`src/rtl/axi_w_order_ctrl_m3_if.sv`:
```
// Slave-port AW/W handshake bundle for the write-order scheduler, plus its status outputs.
interface axi_w_order_ctrl_m3_if #(
  parameter int unsigned NUM_MASTER = 3,
  parameter int unsigned W_PTR      = 2
);
  logic [NUM_MASTER-1:0] AWGRANT;
  logic                  S_AWVALID;
  logic                  S_AWREADY;
  logic [7:0]            S_AWLEN;
  logic                  S_WVALID;
  logic                  S_WREADY;
  logic                  S_WLAST;
  logic [NUM_MASTER-1:0] w_order_grant;
  logic                  aw_stall;
  logic [W_PTR:0]        occupancy;
  logic                  err_wlast;
  logic                  err_ovf;

  modport master (
    output AWGRANT, S_AWVALID, S_AWREADY, S_AWLEN, S_WVALID, S_WREADY, S_WLAST,
    input  w_order_grant, aw_stall, occupancy, err_wlast, err_ovf
  );

  modport slave (
    input  AWGRANT, S_AWVALID, S_AWREADY, S_AWLEN, S_WVALID, S_WREADY, S_WLAST,
    output w_order_grant, aw_stall, occupancy, err_wlast, err_ovf
  );
endinterface

```
`src/rtl/axi_w_order_ctrl_m3.sv`:
```
// Write-order scheduler: queues AW winners in acceptance order and grants the W channel
// to the head master, checking WLAST placement against the recorded AWLEN.
module axi_w_order_ctrl_m3 #(
  parameter int unsigned NUM_MASTER = 3,
  parameter int unsigned DEPTH      = 4,
  parameter int unsigned W_PTR      = 2
) (
  input logic                  AXI_CLK,
  input logic                  AXI_RST,
  axi_w_order_ctrl_m3_if.slave bus
);

  typedef enum logic [0:0] {StIdle, StBurst} state_e;

  localparam logic [W_PTR:0]   FullCnt = (W_PTR+1)'(DEPTH);
  localparam logic [W_PTR:0]   OccOne  = (W_PTR+1)'(1);
  localparam logic [W_PTR-1:0] PtrOne  = W_PTR'(1);

  state_e                state_q, state_d;
  logic [NUM_MASTER-1:0] grant_mem [DEPTH];
  logic [7:0]            len_mem   [DEPTH];
  logic [W_PTR-1:0]      wr_ptr_q, wr_ptr_d, rd_ptr_q, rd_ptr_d, rd_ptr_nxt;
  logic [W_PTR:0]        occ_q, occ_d;
  logic [7:0]            beat_cnt_q, beat_cnt_d, cur_len_q, cur_len_d, next_head_len;
  logic                  err_wlast_q, err_wlast_d, err_ovf_q, err_ovf_d;
  logic                  aw_hs, grant_ok, full, push, w_beat, w_end;
  logic [NUM_MASTER-1:0] order_grant;

  always_comb begin
    aw_hs    = bus.S_AWVALID & bus.S_AWREADY;
    grant_ok = $onehot(bus.AWGRANT);
    full     = (occ_q == FullCnt);
    push     = aw_hs & grant_ok & ~full;
    w_beat   = bus.S_WVALID & bus.S_WREADY & (state_q == StBurst);
    w_end    = w_beat & bus.S_WLAST;

    wr_ptr_d  = push  ? wr_ptr_q + PtrOne : wr_ptr_q;
    rd_ptr_d  = w_end ? rd_ptr_q + PtrOne : rd_ptr_q;
    err_ovf_d = err_ovf_q | (aw_hs & (~grant_ok | full));

    case ({push, w_end})
      2'b10:   occ_d = occ_q + OccOne;
      2'b01:   occ_d = occ_q - OccOne;
      default: occ_d = occ_q;
    endcase

    // With one entry left, the next head is the entry being pushed this very cycle.
    rd_ptr_nxt    = rd_ptr_q + PtrOne;
    next_head_len = (push && occ_q == OccOne) ? bus.S_AWLEN : len_mem[rd_ptr_nxt];
  end

  always_comb begin
    state_d     = state_q;
    beat_cnt_d  = beat_cnt_q;
    cur_len_d   = cur_len_q;
    err_wlast_d = err_wlast_q;
    order_grant = '0;
    unique case (state_q)
      StIdle: begin
        if (occ_q != '0) begin
          state_d    = StBurst;
          beat_cnt_d = 8'd0;
          cur_len_d  = len_mem[rd_ptr_q];
        end
      end
      StBurst: begin
        order_grant = grant_mem[rd_ptr_q];
        if (w_beat) begin
          // Flags both an early WLAST and a missing WLAST on the final beat.
          if (bus.S_WLAST != (beat_cnt_q == cur_len_q)) err_wlast_d = 1'b1;
          if (beat_cnt_q != 8'hff) beat_cnt_d = beat_cnt_q + 8'd1;
        end
        if (w_end) begin
          if (occ_d != '0) begin
            beat_cnt_d = 8'd0;
            cur_len_d  = next_head_len;
          end else begin
            state_d = StIdle;
          end
        end
      end
      default: state_d = StIdle;
    endcase
  end

  always_ff @(posedge AXI_CLK) begin
    if (AXI_RST) begin
      state_q     <= StIdle;
      wr_ptr_q    <= '0;
      rd_ptr_q    <= '0;
      occ_q       <= '0;
      beat_cnt_q  <= '0;
      cur_len_q   <= '0;
      err_wlast_q <= 1'b0;
      err_ovf_q   <= 1'b0;
    end else begin
      state_q     <= state_d;
      wr_ptr_q    <= wr_ptr_d;
      rd_ptr_q    <= rd_ptr_d;
      occ_q       <= occ_d;
      beat_cnt_q  <= beat_cnt_d;
      cur_len_q   <= cur_len_d;
      err_wlast_q <= err_wlast_d;
      err_ovf_q   <= err_ovf_d;
    end
  end

  // Storage needs no reset: entries are only read once counted in occ_q.
  always_ff @(posedge AXI_CLK) begin
    if (push) begin
      grant_mem[wr_ptr_q] <= bus.AWGRANT;
      len_mem[wr_ptr_q]   <= bus.S_AWLEN;
    end
  end

  assign bus.w_order_grant = order_grant;
  assign bus.aw_stall      = full;
  assign bus.occupancy     = occ_q;
  assign bus.err_wlast     = err_wlast_q;
  assign bus.err_ovf       = err_ovf_q;

endmodule

```
`src/flat_wrapper.sv`:
```
// flat-port wrapper written by rule: the top's interface ports become plain ports
module axi_w_order_ctrl_m3_flat 
#(
  parameter int unsigned NUM_MASTER = 3,
  parameter int unsigned DEPTH      = 4,
  parameter int unsigned W_PTR      = 2
)
  (AXI_CLK, AXI_RST, bus_AWGRANT, bus_S_AWVALID, bus_S_AWREADY, bus_S_AWLEN, bus_S_WVALID, bus_S_WREADY, bus_S_WLAST, bus_w_order_grant, bus_aw_stall, bus_occupancy, bus_err_wlast, bus_err_ovf);
  axi_w_order_ctrl_m3_if #(.NUM_MASTER(NUM_MASTER), .W_PTR(W_PTR)) bus_i ();
  input logic AXI_CLK;
  input logic AXI_RST;
  input wire logic [$bits(bus_i.AWGRANT)-1:0] bus_AWGRANT;
  input wire logic [$bits(bus_i.S_AWVALID)-1:0] bus_S_AWVALID;
  input wire logic [$bits(bus_i.S_AWREADY)-1:0] bus_S_AWREADY;
  input wire logic [$bits(bus_i.S_AWLEN)-1:0] bus_S_AWLEN;
  input wire logic [$bits(bus_i.S_WVALID)-1:0] bus_S_WVALID;
  input wire logic [$bits(bus_i.S_WREADY)-1:0] bus_S_WREADY;
  input wire logic [$bits(bus_i.S_WLAST)-1:0] bus_S_WLAST;
  output wire logic [$bits(bus_i.w_order_grant)-1:0] bus_w_order_grant;
  output wire logic [$bits(bus_i.aw_stall)-1:0] bus_aw_stall;
  output wire logic [$bits(bus_i.occupancy)-1:0] bus_occupancy;
  output wire logic [$bits(bus_i.err_wlast)-1:0] bus_err_wlast;
  output wire logic [$bits(bus_i.err_ovf)-1:0] bus_err_ovf;
  assign bus_i.AWGRANT = bus_AWGRANT;
  assign bus_i.S_AWVALID = bus_S_AWVALID;
  assign bus_i.S_AWREADY = bus_S_AWREADY;
  assign bus_i.S_AWLEN = bus_S_AWLEN;
  assign bus_i.S_WVALID = bus_S_WVALID;
  assign bus_i.S_WREADY = bus_S_WREADY;
  assign bus_i.S_WLAST = bus_S_WLAST;
  assign bus_w_order_grant = bus_i.w_order_grant;
  assign bus_aw_stall = bus_i.aw_stall;
  assign bus_occupancy = bus_i.occupancy;
  assign bus_err_wlast = bus_i.err_wlast;
  assign bus_err_ovf = bus_i.err_ovf;
  axi_w_order_ctrl_m3 #(.NUM_MASTER(NUM_MASTER), .DEPTH(DEPTH), .W_PTR(W_PTR)) u_core (.AXI_CLK(AXI_CLK), .AXI_RST(AXI_RST), .bus(bus_i));
endmodule
```
`config.mk`:
```
export PLATFORM = ihp-sg13g2
export DESIGN_NAME = axi_w_order_ctrl_m3_flat
export DESIGN_NICKNAME = d
export VERILOG_FILES = /design/src/rtl/axi_w_order_ctrl_m3_if.sv /design/src/rtl/axi_w_order_ctrl_m3.sv /design/src/flat_wrapper.sv
export SDC_FILE = /design/constraint.sdc
export NUM_CORES = 1
export LEC_CHECK = 0
export ABC_AREA = 1
export BUFFER_PORTS_ARGS = -buffer_cell sg13g2_buf_4
export CORE_ASPECT_RATIO = 1.2
export CORE_MARGIN = 22
export CORE_UTILIZATION = 45
export CTS_CLUSTER_SIZE = 8
export DETAILED_ROUTE_END_ITERATION = 16
export SYNTH_ARGS = -nofsm -noshare
export SYNTH_HDL_FRONTEND = slang
export SYNTH_SLANG_ARGS = --single-unit
```
`constraint.sdc`:
```
create_clock -name AXI_CLK -period 1.9 [get_ports AXI_CLK]
set_input_delay 0 -clock AXI_CLK [delete_from_list [all_inputs] [get_ports AXI_CLK]]
set_output_delay 0 -clock AXI_CLK [all_outputs]
set_load 0.005 [all_outputs]
```
==> impl_metrics.ini, run 1 <==
[global_route]
grt_usage_pct = 6.46
antenna_found_initial = 0
grt_pass1_wl_um = 21800
grt_pass1_vias = 3631
grt_max_degree = 17
grt-ovfl-total = 0

[logic_synthesis]
netlist_area_um2 = 7320
ys_seq_elements = 72
syn_inst = 511
ys_warn_count = 1
avgSynthCellArea_um2 = 14.3
ys_seq_area_share_pct = 48.2
ys_types = 30

[timing]
worst_slew_pin_slew_ps = 429
finalHoldViolCount = 0
post-route-min-period_ps = 1760
drv_fanout = 1
setup_viol = 0
timing.final.crit_share_pct = 92.6
rsz0062_at_grt = no
tns_ps = 0
max_freq_mhz = 569
slew_viol_final = 0
maxSlewHeadroom_pct = 82.9
skew_ps = 10.7

[worst_hold_path]
hold_depth = 6
hold_path.class = input pin to register

[floorplanning]
initial_utilization_pct = 46.3
dieArea_um2 = 29500
fp.coreArea_um2 = 15800
die_w_um = 160
io_pins = 27
taps = 0
die_h_um = 184
fp-row-count = 36

[clocking]
ctsLongestPathBuffers = 2
clk_pin_slew_ps = 30
cts-root-buf = buf_4
cts_setup_buffers = 0
ctsHtreeMaxLevel = 4
clock-sinks = 72
clk_latency_ps = 340
cts_tree = done
cts_buffers = 17

[critical_path]
endpoint_kind = register
critPathMaxFanout = 8
cpMostUsedCell = nand2_2
critPathKind = input pin to register
worst_path_max_delay_cell = dlygate4sd3_1
r2r_cells = 15
cp.required_ps = 2120
path_cells = dlygate4sd3_1, buf_4, nand2_1, dlygate4sd3_1, inv_1, nand3_1, nand2_2, nand2_1, nand2_2, nand2_1, nor2_2, nand2_1, nand2_2, nand2_2, nand2_2, buf_2, nand2b_2, nor2b_2
critical_path_arrival_ps = 1980
critical_path.max_stage_delay_ps = 400
cp-start-kind = input pin

[pwr]
netSwitchingFraction_pct = 20.8
power_leakage_nw = 469
seqPwrFrac_pct = 57.1
pwr-share-clk_pct = 25.4
p_comb_share_pct = 17.5
finalPower_mw = 4.16
switchingPower_uw = 864
ir_worst_vdd_mv = 9.61
p_int_mw = 3.30
p_per_area_nw_per_um2 = 462

[run_status]
status = complete, but fails checks
failed_checks = fanout limit

[detailed_routing]
metal3_length_um = 5830
routed.top_layer = Metal4
wl_metal4_um = 550
vias = 3758
drt-initial-drc-count = 198
ant_nets = 0
wl_per_cell_um = 20.5
wirelength_um = 13500
drcViolationCount = 0
viasPerCell = 5.70
metal2Wirelength_um = 7120
dr.pass1.iters = 4

[run]
max-cap-violations = 0

[placement]
place_congestion = 0.485
hpwl_um = 10300
placed_cells = 616
post_dp_cell_area_um2 = 8280
port_buffers = 26

[final_layout]
final_cells = 659
nFillCells = 897
drive_gt1_share_pct = 14.3
mostFrequentLayoutCells = nand2_1 (97), o21ai_1 (82), dfrbpq_1 (72), tiehi (72), inv_1 (60)
nets = 671
n_antenna_cell = 0
syn2layout_area_growth_pct = 23.0
utilization_pct = 57.0
layout_commonest_cell = nand2_1
design_area_um2 = 9010
## synthesized netlist by cell type (all sizes together)
| master | number | area, µm² |
|---|---|---|
| nand3b | 1 | 12.7 |
| a21oi | 43 | 390 |
| nand2b | 12 | 142 |
| o21ai | 82 | 744 |
| and3 | 1 | 12.7 |
| nand3 | 23 | 209 |
| nor2 | 27 | 210 |
| a22oi | 11 | 119 |
| tiehi | 1 | 7.26 |
| nand2 | 111 | 856 |
| or2 | 1 | 9.07 |
| nor4 | 2 | 21.8 |
| nand4 | 1 | 10.9 |
| dfrbpq | 72 | 3530 |
| a21o | 2 | 25.4 |
| inv | 59 | 341 |
| xnor2 | 3 | 43.5 |
| xor2 | 6 | 87.1 |
| a221oi | 8 | 116 |
| nor2b | 8 | 102 |
| nor3 | 12 | 138 |
| buf | 25 | 200 |
## final cells by class
class	count	area, µm²	share of cell area, %
tie cells	72	523	5.80
clock inverters	8	43.5	0.483
clock buffers	17	392	4.35
multi-input cells	354	3250	36.1
repair buffers	77	931	10.3
flip-flops and latches	72	3530	39.2
inverters	59	341	3.79
## worst paths after layout
kind | from | endpoint | slack, ps
worst max-delay path | bus_S_AWVALID | u_core.cur_len_q[6] | 140
worst min-delay path | bus_S_AWREADY | u_core.bus.occupancy[2] | 120
worst min register to register | u_core.grant_mem[0][1] | u_core.grant_mem[0][1] | 290
worst max register to register | u_core.bus.occupancy[1] | u_core.cur_len_q[6] | 230
## what timing repair did
item	in CTS	in global routing
hold endpoints to repair	56	0
hold buffers	18	0
gates resized for setup	0	0
## flip-flops by register name, indices dropped and copies added, names as in the netlist, 2 cells and up, named ones only
signal	count
u_core.len_mem	32
u_core.beat_cnt_q	8
u_core.cur_len_q	8
u_core.rd_ptr_q	2
u_core.grant_mem	12
u_core.bus.occupancy	3
u_core.wr_ptr_q	2
## power by group through the flow
stage	combinational, mW	clock (mW)	sequential (mW)
2_1_floorplan	0.542	0	2.37
3_3_place_gp	0.682	0	2.40
3_5_place_dp	0.696	0	2.40
4_1_cts	0.723	1.08	2.38
5_1_grt	0.805	1.15	2.39
6_report	0.728	1.06	2.38
## per-stage QoR
step / worst slack [ps] / hold WS [ps]
5_1_grt: 31.7 / 123
4_1_cts: 147 / 99.8
2_1_floorplan: 543 / 135
3_5_place_dp: 242 / 164
3_3_place_gp: 288 / 165
6_report: 141 / 115
## critical path, delay by kind of cell
kind / cells / cell delay [ps]
simple gates: 13 / 950
buf+inv: 5 / 1040
## logic make-up after synthesis
logic type / synth area share (%)
and+or+nand+nor: 23.5
DFF: 48.2
buffers and inverters: 7.38
xor gates and xnor gates: 1.78
AOI/OAI and AO/OA: 19.0
other: 0.0991
## metal layers
layer | GRT usage, % | up-vias
Metal1 | - | 1974
Metal2 | 16.6 | 1682
Metal3 | 10.0 | 102
Metal4 | 0 | 0
Metal5 | 0 | -
Power figures use the tool's default switching activity.
==> run 2, diff against run 1 <==
--- a/config.mk
+++ b/config.mk
@@ -12,6 +12,7 @@
 export CORE_UTILIZATION = 45
 export CTS_CLUSTER_SIZE = 8
 export DETAILED_ROUTE_END_ITERATION = 16
+export REMOVE_ABC_BUFFERS = 1
 export SYNTH_ARGS = -nofsm -noshare
 export SYNTH_HDL_FRONTEND = slang
 export SYNTH_SLANG_ARGS = --single-unit
==> run 2 against run 1 <==
Against the previous run: critical path type unchanged; the run still ends with fanout limit unresolved; fmax up 1.2%; utilization hardly changed; wire length grew 1.7%; final cell count increased by 0.30%; largest power group unchanged; via count about the same; flip-flop and latch count stayed put; count of clock-buffer cells in the layout unchanged; largest cell class unchanged; worst hold slack lost 66 ps; die area unchanged; critical endpoint is now u_core.cur_len_q[7]; sequential power about the same; global-route usage increased by 0.17 points.
==> impl_metrics.ini, run 2 (synthesized netlist as in run 1, its figures left out) <==
[clocking]
clk_latency_ps = 340
cts-root-buf = buf_4
clock-sinks = 72
cts_buffers = 17
clk_pin_slew_ps = 30
cts_tree = done
cts_resized = 0
ctsHtreeMaxLevel = 4
ctsLongestPathBuffers = 2

[final_layout]
largest_reg_flops = 32
nets = 673
top_regs = u_core.len_mem x32, u_core.grant_mem x12
syn2layout_area_growth_pct = 22.9
n_antenna_cell = 0
layout_commonest_cell = nand2_1
mostFrequentLayoutCells = nand2_1 (97), o21ai_1 (82), dfrbpq_1 (72), tiehi (72), inv_1 (60)
nFillCells = 890
drive_gt1_share_pct = 13.6
top_register = u_core.len_mem

[pwr]
power_leakage_nw = 470
finalPower_mw = 4.16
p_per_area_nw_per_um2 = 462
ir_worst_vdd_mv = 10.8

[critical_path]
rrSetupSlack_ps = 250
worst_path_max_delay_cell = dlygate4sd3_1
critPathMaxFanout = 8
path_cells = dlygate4sd3_1, buf_4, nand2_1, dlygate4sd3_1, inv_1, nand3_1, nand2_2, nand2_1, nand2_2, nand2_1, nor2_2, nand2_1, nand2_2, nand2_2, nand2_2, buf_2, nand2b_2, nor2b_2
critical_path_arrival_ps = 1960
critical_path.max_stage_delay_ps = 400
critPathKind = input pin to register
endpoint_kind = register
cpMostUsedCell = nand2_2
cp-start-kind = input pin
cp.required_ps = 2130

[placement]
dp_slack_ps = 210
port_buffers = 26
hpwl_um = 10500
place_congestion = 0.483

[global_route]
grt-ovfl-total = 0
grt_pass1_wl_um = 22500
antenna_found_initial = 0
grt_pass1_vias = 3731
grt_usage_pct = 6.63
grt_max_degree = 17

[detailed_routing]
wirelength_um = 13700
drt-initial-drc-count = 259
dr.pass1.iters = 4
vias = 3755
viasPerCell = 5.68
wl_per_cell_um = 20.8
drcViolationCount = 0
ant_nets = 0

[floorplanning]
die_h_um = 184
initial_utilization_pct = 46.3
die_w_um = 160
dieArea_um2 = 29500
taps = 0
fp.coreArea_um2 = 15800
io_pins = 27
fp-row-count = 36

[timing]
drv_fanout = 1
setup_ws_ps = 163
timing.final.crit_share_pct = 91.4
max_freq_mhz = 576
tns_ps = 0
post-route-min-period_ps = 1740
slew_viol_final = 0
skew_ps = 5.60
setup_viol = 0
worst_slew_pin_slew_ps = 449
maxSlewHeadroom_pct = 82.1
finalHoldViolCount = 0
rsz0062_at_grt = no

[run]
max-cap-violations = 0

[run_status]
failed_checks = fanout limit
status = complete, but fails checks

[worst_hold_path]
hold_path.class = input pin to register
[run 2: cell types whose count changed in the layout (fill, tap and decap cells not counted)]
cell,before,now
buf_2,7,4
buf_1,25,32
dlygate4sd3_1,18,17
buf_4,28,27
[run 2: worst paths after layout]
| kind | to | cells after the start | startpoint |
|---|---|---|---|
| setup / recovery | u_core.cur_len_q[7] | 18 | bus_S_AWVALID |
| hold / removal | u_core.beat_cnt_q[1] | 5 | bus_S_WREADY |
| setup reg to reg | u_core.cur_len_q[5] | 15 | u_core.bus.occupancy[1] |
| hold reg to reg | u_core.grant_mem[2][0] | 2 | u_core.grant_mem[2][0] |
[run 2: final cells by class]
class / count / area, µm² / share of cell area [%]
Sequential cell: 72 / 3530 / 39.2
Multi-Input combinational cell: 354 / 3250 / 36.1
Tie cell: 72 / 523 / 5.81
Clock inverter: 8 / 43.5 / 0.484
Timing Repair Buffer: 79 / 924 / 10.3
Inverter: 59 / 341 / 3.79
Clock buffer: 17 / 392 / 4.35
[run 2: stage by stage]
step           instance area (µm²)  cells  util, %  hold slack, ps
6_report                      9000    661     56.9            49.5
3_3_place_gp                  8260    615     52.2             159
2_1_floorplan                 7640    557        -            52.7
3_5_place_dp                  8260    615     52.2             160
5_1_grt                       9000    661     56.9            63.5
4_1_cts                       8970    657     56.7            26.4
[run 2: critical path, delay by kind of cell]
family	cells	cell delay, ps
AND/OR/NAND/NOR	13	930
buffers and inverters	5	1050
[run 2: per-layer routing]
| layer | global-route usage, % | share of wire, % | routed length [µm] |
|---|---|---|---|
| Metal3 | 9.97 | 41 | 5660 |
| Metal5 | 0 | 0.11 | 15 |
| Metal4 | 0.140 | 5.1 | 699 |
| Metal2 | 17.3 | 54 | 7370 |
[run 2: where the power goes]
| group | internal (mW) | switching, mW |
|---|---|---|
| logic | 0.355 | 0.372 |
| registers | 2.30 | 0.0824 |
| clock network | 0.647 | 0.408 |
| total | 3.30 | 0.862 |
[run 2: repair_timing]
action	4_1_cts	5_1_grt
endpoints found under the hold margin	53	0
endpoints found under the setup margin	0	8
hold buffers	17	0
setup buffers	0	4
